[config.mk]
export PLATFORM = asap7
export DESIGN_NAME = fetch_unit
export DESIGN_NICKNAME = d
export VERILOG_FILES = /design/src/rtl/fetch_unit.sv
export SDC_FILE = /design/constraint.sdc
export NUM_CORES = 1
export LEC_CHECK = 0
export ABC_AREA = 1
export BUFFER_PORTS_ARGS = -buffer_cell BUFx4_ASAP7_75t_R
export CAP_MARGIN = 30
export CORE_UTILIZATION = 65
export CORNER = TC
export CTS_CLUSTER_SIZE = 10
export DETAILED_ROUTE_END_ITERATION = 6
export PLACE_DENSITY = 0.87
export RECOVER_POWER = 100
export SYNTH_ARGS = -nofsm -noshare
export SYNTH_HDL_FRONTEND = slang
export SYNTH_SLANG_ARGS = --single-unit
[constraint.sdc]
# times in ps, capacitances in fF
create_clock -name clk_i -period 630 [get_ports clk_i]
set_input_delay 126 -clock clk_i [delete_from_list [all_inputs] [get_ports clk_i]]
set_output_delay 126 -clock clk_i [all_outputs]
set_load 2 [all_outputs]
[src/rtl/fetch_unit.sv]
// fetch_unit: in-order instruction fetch with credit-limited requests, a prefetch FIFO
// and redirect handling that flushes the FIFO and discards in-flight responses.
module fetch_unit #(
  parameter logic [31:0] RESET_PC = 32'h0,
  parameter int DEPTH = 4,
  parameter int MAX_OUTSTANDING = 2
) (
  input  logic        clk_i,
  input  logic        rstn_i,
  output logic        imem_req_valid_o,
  input  logic        imem_req_ready_i,
  output logic [31:0] imem_req_addr_o,
  input  logic        imem_rsp_valid_i,
  input  logic [31:0] imem_rsp_data_i,
  input  logic        redirect_i,
  input  logic [31:0] redirect_pc_i,
  output logic        instr_valid_o,
  input  logic        instr_ready_i,
  output logic [31:0] instr_o,
  output logic [31:0] instr_pc_o
);
  localparam int OW = $clog2(MAX_OUTSTANDING + 1);
  localparam int CW = $clog2(DEPTH + 1);
  localparam int AW = $clog2(DEPTH);
  logic [OW-1:0] out_cnt, out_nx, disc_cnt, disc_nx;
  logic [CW-1:0] cnt, cnt_nx;
  logic [AW-1:0] wr_ptr, rd_ptr;
  logic [31:0] fetch_pc, fetch_nx, rsp_pc, tgt;
  logic stale, fire, hold, push, pop, raise;
  logic [31:0] data_q [DEPTH];
  logic [31:0] pc_q [DEPTH];
  assign instr_valid_o = cnt != '0;
  assign instr_o = instr_valid_o ? data_q[rd_ptr] : '0;
  assign instr_pc_o = instr_valid_o ? pc_q[rd_ptr] : '0;
  always_comb begin
    tgt = redirect_pc_i & ~32'd3;
    fire = imem_req_valid_o & imem_req_ready_i;
    hold = imem_req_valid_o & ~imem_req_ready_i;
    pop = instr_valid_o & instr_ready_i & ~redirect_i;
    push = imem_rsp_valid_i & (disc_cnt == '0) & ~redirect_i;
    out_nx = out_cnt + OW'(fire) - OW'(imem_rsp_valid_i);
    cnt_nx = redirect_i ? '0 : cnt + CW'(push) - CW'(pop);
    disc_nx = redirect_i ? out_nx
            : disc_cnt - OW'(imem_rsp_valid_i && disc_cnt != '0) + OW'(fire & stale);
    // A stale request already consumed its address slot; the redirect target is still next.
    fetch_nx = redirect_i ? tgt : (fire & ~stale) ? fetch_pc + 32'd4 : fetch_pc;
    raise = ~redirect_i && (out_nx < OW'(MAX_OUTSTANDING))
         && ((CW+1)'(out_nx) + (CW+1)'(cnt_nx) < (CW+1)'(DEPTH));
  end
  always_ff @(posedge clk_i or negedge rstn_i) begin
    if (!rstn_i) begin
      imem_req_valid_o <= 1'b0;
      imem_req_addr_o <= RESET_PC;
      out_cnt <= '0;
      disc_cnt <= '0;
      cnt <= '0;
      stale <= 1'b0;
      fetch_pc <= RESET_PC;
      rsp_pc <= RESET_PC;
      wr_ptr <= '0;
      rd_ptr <= '0;
    end else begin
      if (!hold) begin
        imem_req_valid_o <= raise;
        imem_req_addr_o <= fetch_nx;
      end
      out_cnt <= out_nx;
      disc_cnt <= disc_nx;
      cnt <= cnt_nx;
      stale <= redirect_i ? hold : stale & ~fire;
      fetch_pc <= fetch_nx;
      rsp_pc <= redirect_i ? tgt : push ? rsp_pc + 32'd4 : rsp_pc;
      wr_ptr <= redirect_i ? '0 : wr_ptr + AW'(push);
      rd_ptr <= redirect_i ? '0 : rd_ptr + AW'(pop);
    end
  end
  always_ff @(posedge clk_i) begin
    if (push) begin
      data_q[wr_ptr] <= imem_rsp_data_i;
      pc_q[wr_ptr] <= rsp_pc;
    end
  end
  assert property (@(posedge clk_i) disable iff (!rstn_i) !(push && !pop && cnt == CW'(DEPTH)));
endmodule

==> summary.md, run 1 <==
| Metric | Value |
|---|---|
| Fin cells | 2280 |
| Layout overhead on the synthesized area | 10.5% |
| Avg WL per Cell | 2.15 µm |
| Gp weighted congestion | 0.549 |
| Synth top area share | 28.5% |
| Worst-Margin Slew | 430 ps |
| Worst Path Buf+Inv | 3 |
| Share of layout cells above drive strength 1 | 30.2% |
| Buffers on Ports | 163 |
| Cell depth of the worst hold path | 1 |
| Reg2reg start | disc_cnt[0] |
| Power Internal | 1.90 mW |
| Reg clk slew, reported paths | 15 ps |
| Total CTS buffers | 43 |
| Clock Power Share | 18.2% |
| Asr flop ratio synth | 30.1% |
| Synth cell count leaders | AO21x1, NAND2x1, OA21x2 |
| Die area | 473 µm² |
| Crit path max fanout | 61 |
| Placed Cells incl. Taps | 2208 |
| First-pass iteration count of the detailed router | 4 |
| Final hold viol count | 0 |
| CTS H-tree lvls | 2 |
| Top sig layer | M5 |
| Worst-skew pair later-pin latency | 103 ps |
| Root buf cell | BUFx4 |
| Syn. warnings | 1 |
| Die height | 21.8 µm |
| Worst Setup Path Type | primary input to flop |
| Largest net degree at the start of global routing | 126 |
| Syn Area/Cell | 0.134 µm² |
| Detailed Route WL | 4.91 mm |
| Violated checks | max-capacitance violations, max-slew violations |
| First DRT Iteration DRCs | 324 |
| Hold-fix buffers, CTS | 0 |
| Via count | 17229 |
| Hold/Removal Path Class | flop to flop |
| Number of core rows | 72 |
| Setup TNS | 0 ps |
| Reg2Reg Depth | 6 |
| Worst path max stage delay | 134 ps |
| Synth top area cells | DFFHQNx1, DFFASRHQNx1, OA21x2 |
| Period minus WS final | 593 ps |
| Seq/Total Area, Yosys | 44.5% |
| Slowest cell on the critical path | NAND2x1 |
| Synth Flop Type | DFFHQNx1 |
| Slew margin rel. | -34.4% |
| First-pass GRT wire length | 7.93 mm |
| Ant. Diodes | 0 |
| M4 WL | 551 µm |
| #FFs+latches synth | 355 |
| Startpoint types | primary input |
| Power Dens Cells | 10100 nW/µm² |
| Peak supply drop | 6.85 mV |
| Max_cap viols | 2 |
| Sw Pwr | 933 µW |
| M2 WL | 1.75 mm |
| Grt ovf | 0 |
| Data arrival, critical path | 678 ps |
| Max Root-Sink Buffers | 3 |
| M3 WL | 2.48 mm |
| Total track usage | 12.5% |
| Sw Share | 32.9% |
| Final critical-path share of the clock period | 94.2% |
| Post-Synthesis Cells | 1899 |
| CTS tree | done |
| Final setup fails | 0 |
| Sequential Power Share | 37.3% |
| Final ANT Viol Nets | 0 |
| Setup Buffers After CTS | 0 |
| Clk sinks | 355 |
| Starting Density | 66.2% |
| Cell with the most instances after synthesis | AO21x1 |
| # IOs | 168 |
| Lkg Pwr | 235 nW |
| CP Capture Type | flop |
| Mapped Area | 254 µm² |
| Unrepaired setup endpoints after global routing | false |
| Vias in the first global route | 16109 |
| DR vias/cell | 7.56 |
| Count of cell types in the netlist | 39 |
| Clock skew | 8.72 ps |
| Residual DRC | 0 |
| Top cell type by total area after synthesis | DFFHQNx1 |
| Cell type group with the largest total delay on the critical path | buffers and inverters |
| Crit path depth | 7 |
| HPWL after detailed placement | 3.15 mm |
| Post-CTS Resized | 0 |
| Net count reported at finish | 2180 |
| Min-delay src | fetch_pc[0] |
| Status | finished with violations |
| Worst Setup SP | redirect_i |
| Required time worst endpoint | 715 ps |
| Core area | 383 µm² |
| Final Slew Violations | 378 |
| FMAX | 1.69 GHz |
| Die width | 21.8 µm |
| Worst-path cell chain | BUFx2, INVx1, NAND2x1, NOR2x2, NAND2x1, BUFx2, OA21x2 |
| Logic pwr share | 44.5% |
[layer usage]
metal,track usage (%),up-vias
M6,0,0
M5,2.45,0
M4,3.50,130
M1,-,6573
M3,26.2,1041
M2,28.8,9485
M7,0,-
[kinds of logic (layout without fill, tap and decap cells)]
family          Yosys count  count (layout)  synth area share (%)
buf+inv                 273             403                  6.45
xor+xnor                 23              23                  1.47
compound gates          729             729                  28.6
fa+ha+maj                 1               1                0.0805
flops                   355             355                  44.5
other cells               2             109                0.0345
simple gates            516             516                  18.9
[power groups by stage]
| stage | Clock, mW | Sequential, mW | Combinational [mW] |
|---|---|---|---|
| floorplan | 0 | 1.06 | 0.966 |
| global placement | 0 | 1.07 | 1.25 |
| detailed placement | 0 | 1.07 | 1.26 |
| CTS | 0.517 | 1.06 | 1.27 |
| global route | 0.541 | 1.07 | 1.32 |
| finish | 0.514 | 1.06 | 1.26 |
[worst register-to-register path: stages (launching register included)]
cell	delay (ps)
DFFASRHQNx1	76
AND3x1	50
NAND2x1	63
NOR2x2	33
NAND2x1	135
BUFx2	111
OA21x2	59
[path summary, 6_finish.rpt]
check	slack (ps)	end
min	54	fetch_pc[0]
min reg2reg	54	fetch_pc[0]
max in group asynchronous	363	fetch_pc[19]
max	37	data_q[0][4]
min in group asynchronous	86	imem_req_addr_o[21]
max reg2reg	87	data_q[0][4]
[cell usage in the layout (no fill, tap or decap), types with 2 or more instances in the layout]
cell / synthesis / final
AND2x2: 86 / 86
AND3x1: 22 / 22
AND4x1: 2 / 2
AO21x1: 307 / 307
AO21x2: 3 / 3
AO221x1: 7 / 7
AOI21x1: 113 / 113
BUFx2: 85 / 29
BUFx3: 34 / 5
BUFx4: 1 / 168
BUFx4f: 0 / 5
BUFx6f: 3 / 4
BUFx8: 0 / 39
DFFASRHQNx1: 107 / 107
DFFHQNx1: 248 / 248
INVx1: 146 / 148
INVx2: 3 / 2
INVx3: 0 / 2
NAND2x1: 294 / 299
NAND2x2: 8 / 3
NAND3x1: 13 / 15
NOR2x1: 59 / 63
NOR2x2: 6 / 2
NOR3x1: 6 / 6
OA211x2: 4 / 4
OA21x2: 270 / 270
OAI21x1: 22 / 22
OR3x1: 11 / 11
OR4x1: 5 / 5
TIEHIx1: 1 / 107
TIELOx1: 1 / 2
XNOR2x1: 2 / 2
XNOR2x2: 2 / 2
XOR2x2: 19 / 19
[through the flow]
step / hold slack, ps / util (%) / cell area (µm²) / power [mW] / worst slack [ps]
2_1_floorplan: 51.4 / - / 258 / 2.03 / 216
3_3_place_gp: 52.9 / 70.9 / 272 / 2.32 / 130
3_5_place_dp: 53.9 / 70.9 / 272 / 2.34 / 127
4_1_cts: 50.8 / 73.5 / 282 / 2.84 / 77.8
5_1_grt: 46.2 / 73.1 / 280 / 2.93 / 27.5
6_report: 53.6 / 73.1 / 280 / 2.83 / 36.7
[final cells by class]
type                            count  area (µm²)
Clock buffer                       70        9.87
Clock inverter                      2       0.117
Fill cell                        1892         103
Inverter                          150        6.62
Multi-Input combinational cell   1269         124
Sequential cell                   355         113
Tap cell                          144        4.20
Tie cell                          109        4.77
Timing Repair Buffer              181        18.3
[sequential cells by signal, indices dropped and copies added, names as in the netlist]
signal,flops
data_q,128
pc_q,120
fetch_pc,32
imem_req_addr_o,32
rsp_pc,30
cnt,3
disc_cnt,2
out_cnt,2
rd_ptr,2
wr_ptr,2
imem_req_valid_o,1
stale,1
Power figures use the tool's default switching activity.
==> run 2, diff against run 1 <==
--- a/config.mk
+++ b/config.mk
@@ -8,12 +8,14 @@
 export ABC_AREA = 1
 export BUFFER_PORTS_ARGS = -buffer_cell BUFx4_ASAP7_75t_R
 export CAP_MARGIN = 30
+export CORE_ASPECT_RATIO = 2
 export CORE_UTILIZATION = 65
 export CORNER = TC
 export CTS_CLUSTER_SIZE = 10
 export DETAILED_ROUTE_END_ITERATION = 6
 export PLACE_DENSITY = 0.87
 export RECOVER_POWER = 100
+export SLEW_MARGIN = 10
 export SYNTH_ARGS = -nofsm -noshare
 export SYNTH_HDL_FRONTEND = slang
 export SYNTH_SLANG_ARGS = --single-unit
==> run 2 against run 1 <==
The flow still finishes with violations (max-capacitance violations, max-slew violations). Maximum frequency grew 6.4%. Critical path type is now flop to primary output. Clock power grew 45%. Largest power group unchanged. Critical endpoint is now instr_o[3]. Via count shrank 0.59%. First-iteration DRC count shrank 8.3%. Combinational power is essentially flat. Global-route usage grew 0.16 points.
==> summary.md, run 2 (same netlist as run 1, synthesis figures left out) <==
| Metric | Value |
|---|---|
| Status | finished with violations |
| Violated checks | max-capacitance violations, max-slew violations |
| Max_cap viols | 1 |
| First-pass iteration count of the detailed router | 4 |
| Top sig layer | M5 |
| # IOs | 168 |
| First-pass GRT wire length | 8.08 mm |
| Avg WL per Cell | 2.17 µm |
| Max FFs per register | 128 |
| Largest net degree at the start of global routing | 126 |
| Power Dens Cells | 10700 nW/µm² |
| Core area | 387 µm² |
| Worst-skew pair later-pin latency | 92 ps |
| Final setup fails | 0 |
| Starting Density | 65.5% |
| Data arrival, critical path | 431 ps |
| Layout overhead on the synthesized area | 13.1% |
| CTS tree | done |
| Place WS | 143 ps |
| Final hold viol count | 0 |
| Worst path max stage delay | 115 ps |
| Placed Cells incl. Taps | 2273 |
| Residual DRC | 0 |
| Die width | 16.0 µm |
| Root buf cell | BUFx8 |
| Logic pwr share | 41.4% |
| FMAX | 1.79 GHz |
| Total track usage | 12.7% |
| Final WS setup | 72.6 ps |
| Sequential Power Share | 34.5% |
| Worst-Margin Slew | 439 ps |
| Slew margin rel. | -37.2% |
| Total CTS buffers | 41 |
| Net count reported at finish | 2181 |
| Number of core rows | 103 |
| M4 WL | 435 µm |
| Ant. Diodes | 0 |
| Clock Power Share | 24.1% |
| Commonest non-fill, non-tap cells in the layout | AO21x1, NAND2x1, OA21x2, DFFHQNx1, BUFx4 |
| Die area | 478 µm² |
| Hold/Removal Path Class | flop to flop |
| Finished Core Util | 74.0% |
| Buffers on Ports | 163 |
| Sw Pwr | 973 µW |
| Lkg Pwr | 245 nW |
| Gp weighted congestion | 0.581 |
| Dpl cell area | 274 µm² |
| M3 WL | 2.80 mm |
| Peak supply drop | 6.43 mV |
| Setup Buffers After CTS | 0 |
| Final Slew Violations | 347 |
| Detailed Route WL | 5.06 mm |
| Commonest non-fill, non-tap cell in the layout | AO21x1 |
| CP Capture Type | primary output |
| Setup TNS | 0 ps |
| Slowest cell on the critical path | BUFx3 |
| Sw Share | 31.6% |
| Max Root-Sink Buffers | 3 |
| Fin cells | 2332 |
| Design area | 287 µm² |
| Post-CTS Resized | 0 |
| Filler cell count | 1883 |
| Crit path max fanout | 63 |
| Final critical-path share of the clock period | 88.5% |
| Largest registers in the final layout | data_q: 128 flops, pc_q: 120 flops |
| HPWL after detailed placement | 3.31 mm |
| M2 WL | 1.62 mm |
| Unrepaired setup endpoints after global routing | false |
| Vias in the first global route | 16522 |
| CTS H-tree lvls | 2 |
| Power Internal | 2.11 mW |
| Reg clk slew, reported paths | 12 ps |
| Grt ovf | 0 |
| Share of layout cells above drive strength 1 | 29.9% |
| Min-delay src | fetch_pc[0] |
| Worst Setup SP | cnt[1] |
| Clk sinks | 355 |
| Via count | 17127 |
| Period minus WS final | 557 ps |
| Clock skew | 9.72 ps |
| Final ANT Viol Nets | 0 |
| Most flop-heavy register | data_q |
| Worst Setup Path Type | flop to primary output |
| Die height | 29.9 µm |
| DR vias/cell | 7.34 |
| Reg2reg start | disc_cnt[0] |
| Worst-path cell chain | AND3x1, BUFx3, AOI21x1, BUFx4 |
| Startpoint types | flop |
| Required time worst endpoint | 504 ps |
| Hold-fix buffers, CTS | 0 |
| First DRT Iteration DRCs | 297 |
## run 2: changes by cell type in the layout (fill, tap and decap cells not counted), moves of 3 or more
cell	previous run	this run
BUFx8	39	5
BUFx2	29	26
BUFx16f	0	38
BUFx4f	5	0
BUFx4	168	162
## run 2: power groups by stage
stage,combinational (mW),clock [mW],sequential (mW)
3_5_place_dp,1.27,0,1.08
2_1_floorplan,0.966,0,1.06
6_report,1.28,0.743,1.06
5_1_grt,1.34,0.768,1.07
4_1_cts,1.27,0.748,1.06
3_3_place_gp,1.25,0,1.07
## run 2: path summary, 6_finish.rpt
path / endpoint / cells past startpoint / slack (ps)
min in group asynchronous: imem_req_addr_o[27] / 1 / 89
max: instr_o[3] / 4 / 73
max reg2reg: data_q[2][6] / 6 / 75
min reg2reg: fetch_pc[0] / 1 / 55
min: fetch_pc[0] / 1 / 55
max in group asynchronous: rsp_pc[8] / 2 / 325
## run 2: layout make-up
| class | count | area (µm²) | share of cell area, % |
|---|---|---|---|
| tie cells | 109 | 4.77 | 1.66 |
| well taps | 206 | 6.01 | 2.09 |
| repair buffers | 184 | 18.6 | 6.47 |
| multi-input cells | 1269 | 123 | 43.0 |
| clock buffers | 58 | 14.5 | 5.06 |
| inverters | 150 | 6.62 | 2.31 |
| clock inverters | 1 | 0.146 | 0.0508 |
| flip-flops and latches | 355 | 113 | 39.3 |
## run 2: per-layer routing
metal  GRT usage [%]  vias to the layer above
M3              29.3                      980
M5              3.78                        0
M6                 0                        0
M1                 -                     6565
M7                 0                        -
M2              25.6                     9451
M4              2.31                      131
## run 2: critical path: cells and delay by family (launching register included)
family                 cells  cell delay, ps
AOI/OAI and AO/OA          1              37
and+or+nand+nor            1              33
buffers and inverters      2             157
DFF                        1              63
## run 2: metrics by stage
stage,power (mW),hold WS [ps]
after floorplan,2.03,51.4
after global placement,2.33,52.9
after detailed placement,2.34,54.2
after CTS,3.08,53.9
after global routing,3.18,57.4
final,3.08,55.1
==> run 3, diff against run 2 <==
--- a/config.mk
+++ b/config.mk
@@ -9,11 +9,10 @@
 export BUFFER_PORTS_ARGS = -buffer_cell BUFx4_ASAP7_75t_R
 export CAP_MARGIN = 30
 export CORE_ASPECT_RATIO = 2
-export CORE_UTILIZATION = 65
+export CORE_UTILIZATION = 44
 export CORNER = TC
 export CTS_CLUSTER_SIZE = 10
 export DETAILED_ROUTE_END_ITERATION = 6
-export PLACE_DENSITY = 0.87
 export RECOVER_POWER = 100
 export SLEW_MARGIN = 10
 export SYNTH_ARGS = -nofsm -noshare
==> run 3 against run 2 <==
The run ends with max-slew violations unresolved. Combinational power hardly changed. Register-to-register slack hardly changed. Sequential cell count stayed put. Power is 0.38% lower. Via count is 1.0% lower.
==> summary.md, run 3 (same netlist as run 1, synthesis figures left out) <==
| Metric | Value |
|---|---|
| Status | finished with violations |
| Violated checks | max-slew violations |
| DR vias/cell | 7.12 |
| Required time worst endpoint | 504 ps |
| Sw Share | 31.9% |
| Slew margin rel. | -24.5% |
| Reg2Reg Depth | 7 |
| Final critical-path share of the clock period | 88.8% |
| First DRT Iteration DRCs | 262 |
| Worst Setup SP | rd_ptr[1] |
| Power Internal | 2.09 mW |
| Clock Power Share | 24.4% |
| Net count reported at finish | 2186 |
| Buffers on Ports | 163 |
| Unrepaired setup endpoints after global routing | false |
| Startpoint types | flop |
| Residual DRC | 0 |
| Worst-path cell chain | INVx1, BUFx6f, AO21x1, AO21x1, AOI21x1, BUFx4 |
| Layout overhead on the synthesized area | 13.7% |
| Sequential Power Share | 34.5% |
| CTS H-tree lvls | 2 |
| Root buf cell | BUFx8 |
| Max_cap viols | 0 |
| Most flop-heavy register | data_q |
| Via count | 16949 |
| Crit path depth | 6 |
| Reg2reg start | disc_cnt[0] |
| Sw Pwr | 980 µW |
| Dpl cell area | 276 µm² |
| Placed Cells incl. Taps | 2322 |
| FMAX | 1.79 GHz |
| Die width | 19.0 µm |
| Share of layout cells above drive strength 1 | 30.0% |
| Final setup fails | 0 |
| Setup TNS | 0 ps |
| Place WS | 160 ps |
| Worst-skew pair later-pin latency | 93 ps |
| Final ANT Viol Nets | 0 |
| Clk sinks | 355 |
| R2r setup slk | 76 ps |
| Die area | 682 µm² |
| Total track usage | 9.57% |
| Worst path most repeated cell | AO21x1 |
| Number of core rows | 125 |
| Data arrival, critical path | 433 ps |
| HPWL after detailed placement | 3.56 mm |
| Commonest non-fill, non-tap cells in the layout | AO21x1, NAND2x1, OA21x2, DFFHQNx1, BUFx4 |
| Lkg Pwr | 245 nW |
| Period minus WS final | 559 ps |
| Largest registers in the final layout | data_q: 128 flops, pc_q: 120 flops |
| Post-CTS Resized | 0 |
| Detailed Route WL | 5.45 mm |
| First-pass iteration count of the detailed router | 4 |
| Clock skew | 10.4 ps |
| Grt ovf | 0 |
| Fin cells | 2381 |
| Starting Density | 44.5% |
| Power Dens Cells | 10600 nW/µm² |
| Final WS setup | 70.7 ps |
| Worst-Margin Slew | 398 ps |
| Vias in the first global route | 16201 |
| # IOs | 168 |
| Total CTS buffers | 41 |
| Gp weighted congestion | 0.546 |
| Hold/Removal Path Class | flop to flop |
| Commonest non-fill, non-tap cell in the layout | AO21x1 |
| Max Root-Sink Buffers | 3 |
| Finished Core Util | 50.6% |
| Crit path max fanout | 35 |
| Avg WL per Cell | 2.29 µm |
| Reg clk slew, reported paths | 12 ps |
| Hold-fix buffers, CTS | 0 |
| Filler cell count | 2936 |
| Power Total | 3.07 mW |
| Cell type group with the largest total delay on the critical path | buffers and inverters |
| Reg2reg end | data_q[2][5] |
| Max FFs per register | 128 |
| Die height | 36.0 µm |
| Hold Slack | 52.8 ps |
| CP Capture Type | primary output |
| Design area | 288 µm² |
| Ant. Diodes | 0 |
| Final hold viol count | 0 |
| Worst Path Buf+Inv | 3 |
| Slowest cell on the critical path | INVx1 |
| Final Slew Violations | 150 |
| Worst path max stage delay | 111 ps |
| Worst Setup Path Type | flop to primary output |
| Largest net degree at the start of global routing | 126 |
| Setup Buffers After CTS | 0 |
| Core area | 570 µm² |
| Logic pwr share | 41.1% |
| CTS tree | done |
| CP endpoint | instr_pc_o[22] |
| Peak supply drop | 3.45 mV |
| First-pass GRT wire length | 8.50 mm |
==> run 3: cell type report <==
cell class	instances	area [µm²]	area share, %
Clock buffer	58	14.5	5.03
Clock inverter	1	0.146	0.0505
Multi-Input combinational cell	1269	124	42.8
Timing Repair Buffer	189	18.8	6.50
Sequential cell	355	113	39.1
Inverter	150	6.60	2.29
Tie cell	109	4.77	1.65
Tap cell	250	7.29	2.53
==> run 3: per-layer routing <==
metal  GRT usage, %  wire length (µm)  up-vias
M1                -                 -     6573
M2             20.4              2020     9524
M3             21.3              2870      726
M6                0                 0        0
M7                0                 0        -
M4             2.12               384      126
M5             2.44               174        0
==> run 3: power groups by stage <==
stage,Combinational (mW),Clock [mW],Sequential (mW)
finish,1.26,0.749,1.06
global route,1.33,0.782,1.07
CTS,1.28,0.760,1.06
detailed placement,1.28,0,1.07
global placement,1.27,0,1.07
floorplan,0.966,0,1.06
==> run 3: how the worst min path moves through the flow <==
stage                start     endpoint  cells after the start
2_1_floorplan  fetch_pc[0]  fetch_pc[0]                      1
3_3_place_gp   fetch_pc[0]  fetch_pc[0]                      1
3_5_place_dp   fetch_pc[0]  fetch_pc[0]                      1
4_1_cts        fetch_pc[0]  fetch_pc[0]                      1
5_1_grt        fetch_pc[0]  fetch_pc[0]                      1
6_report       fetch_pc[0]  fetch_pc[0]                      1
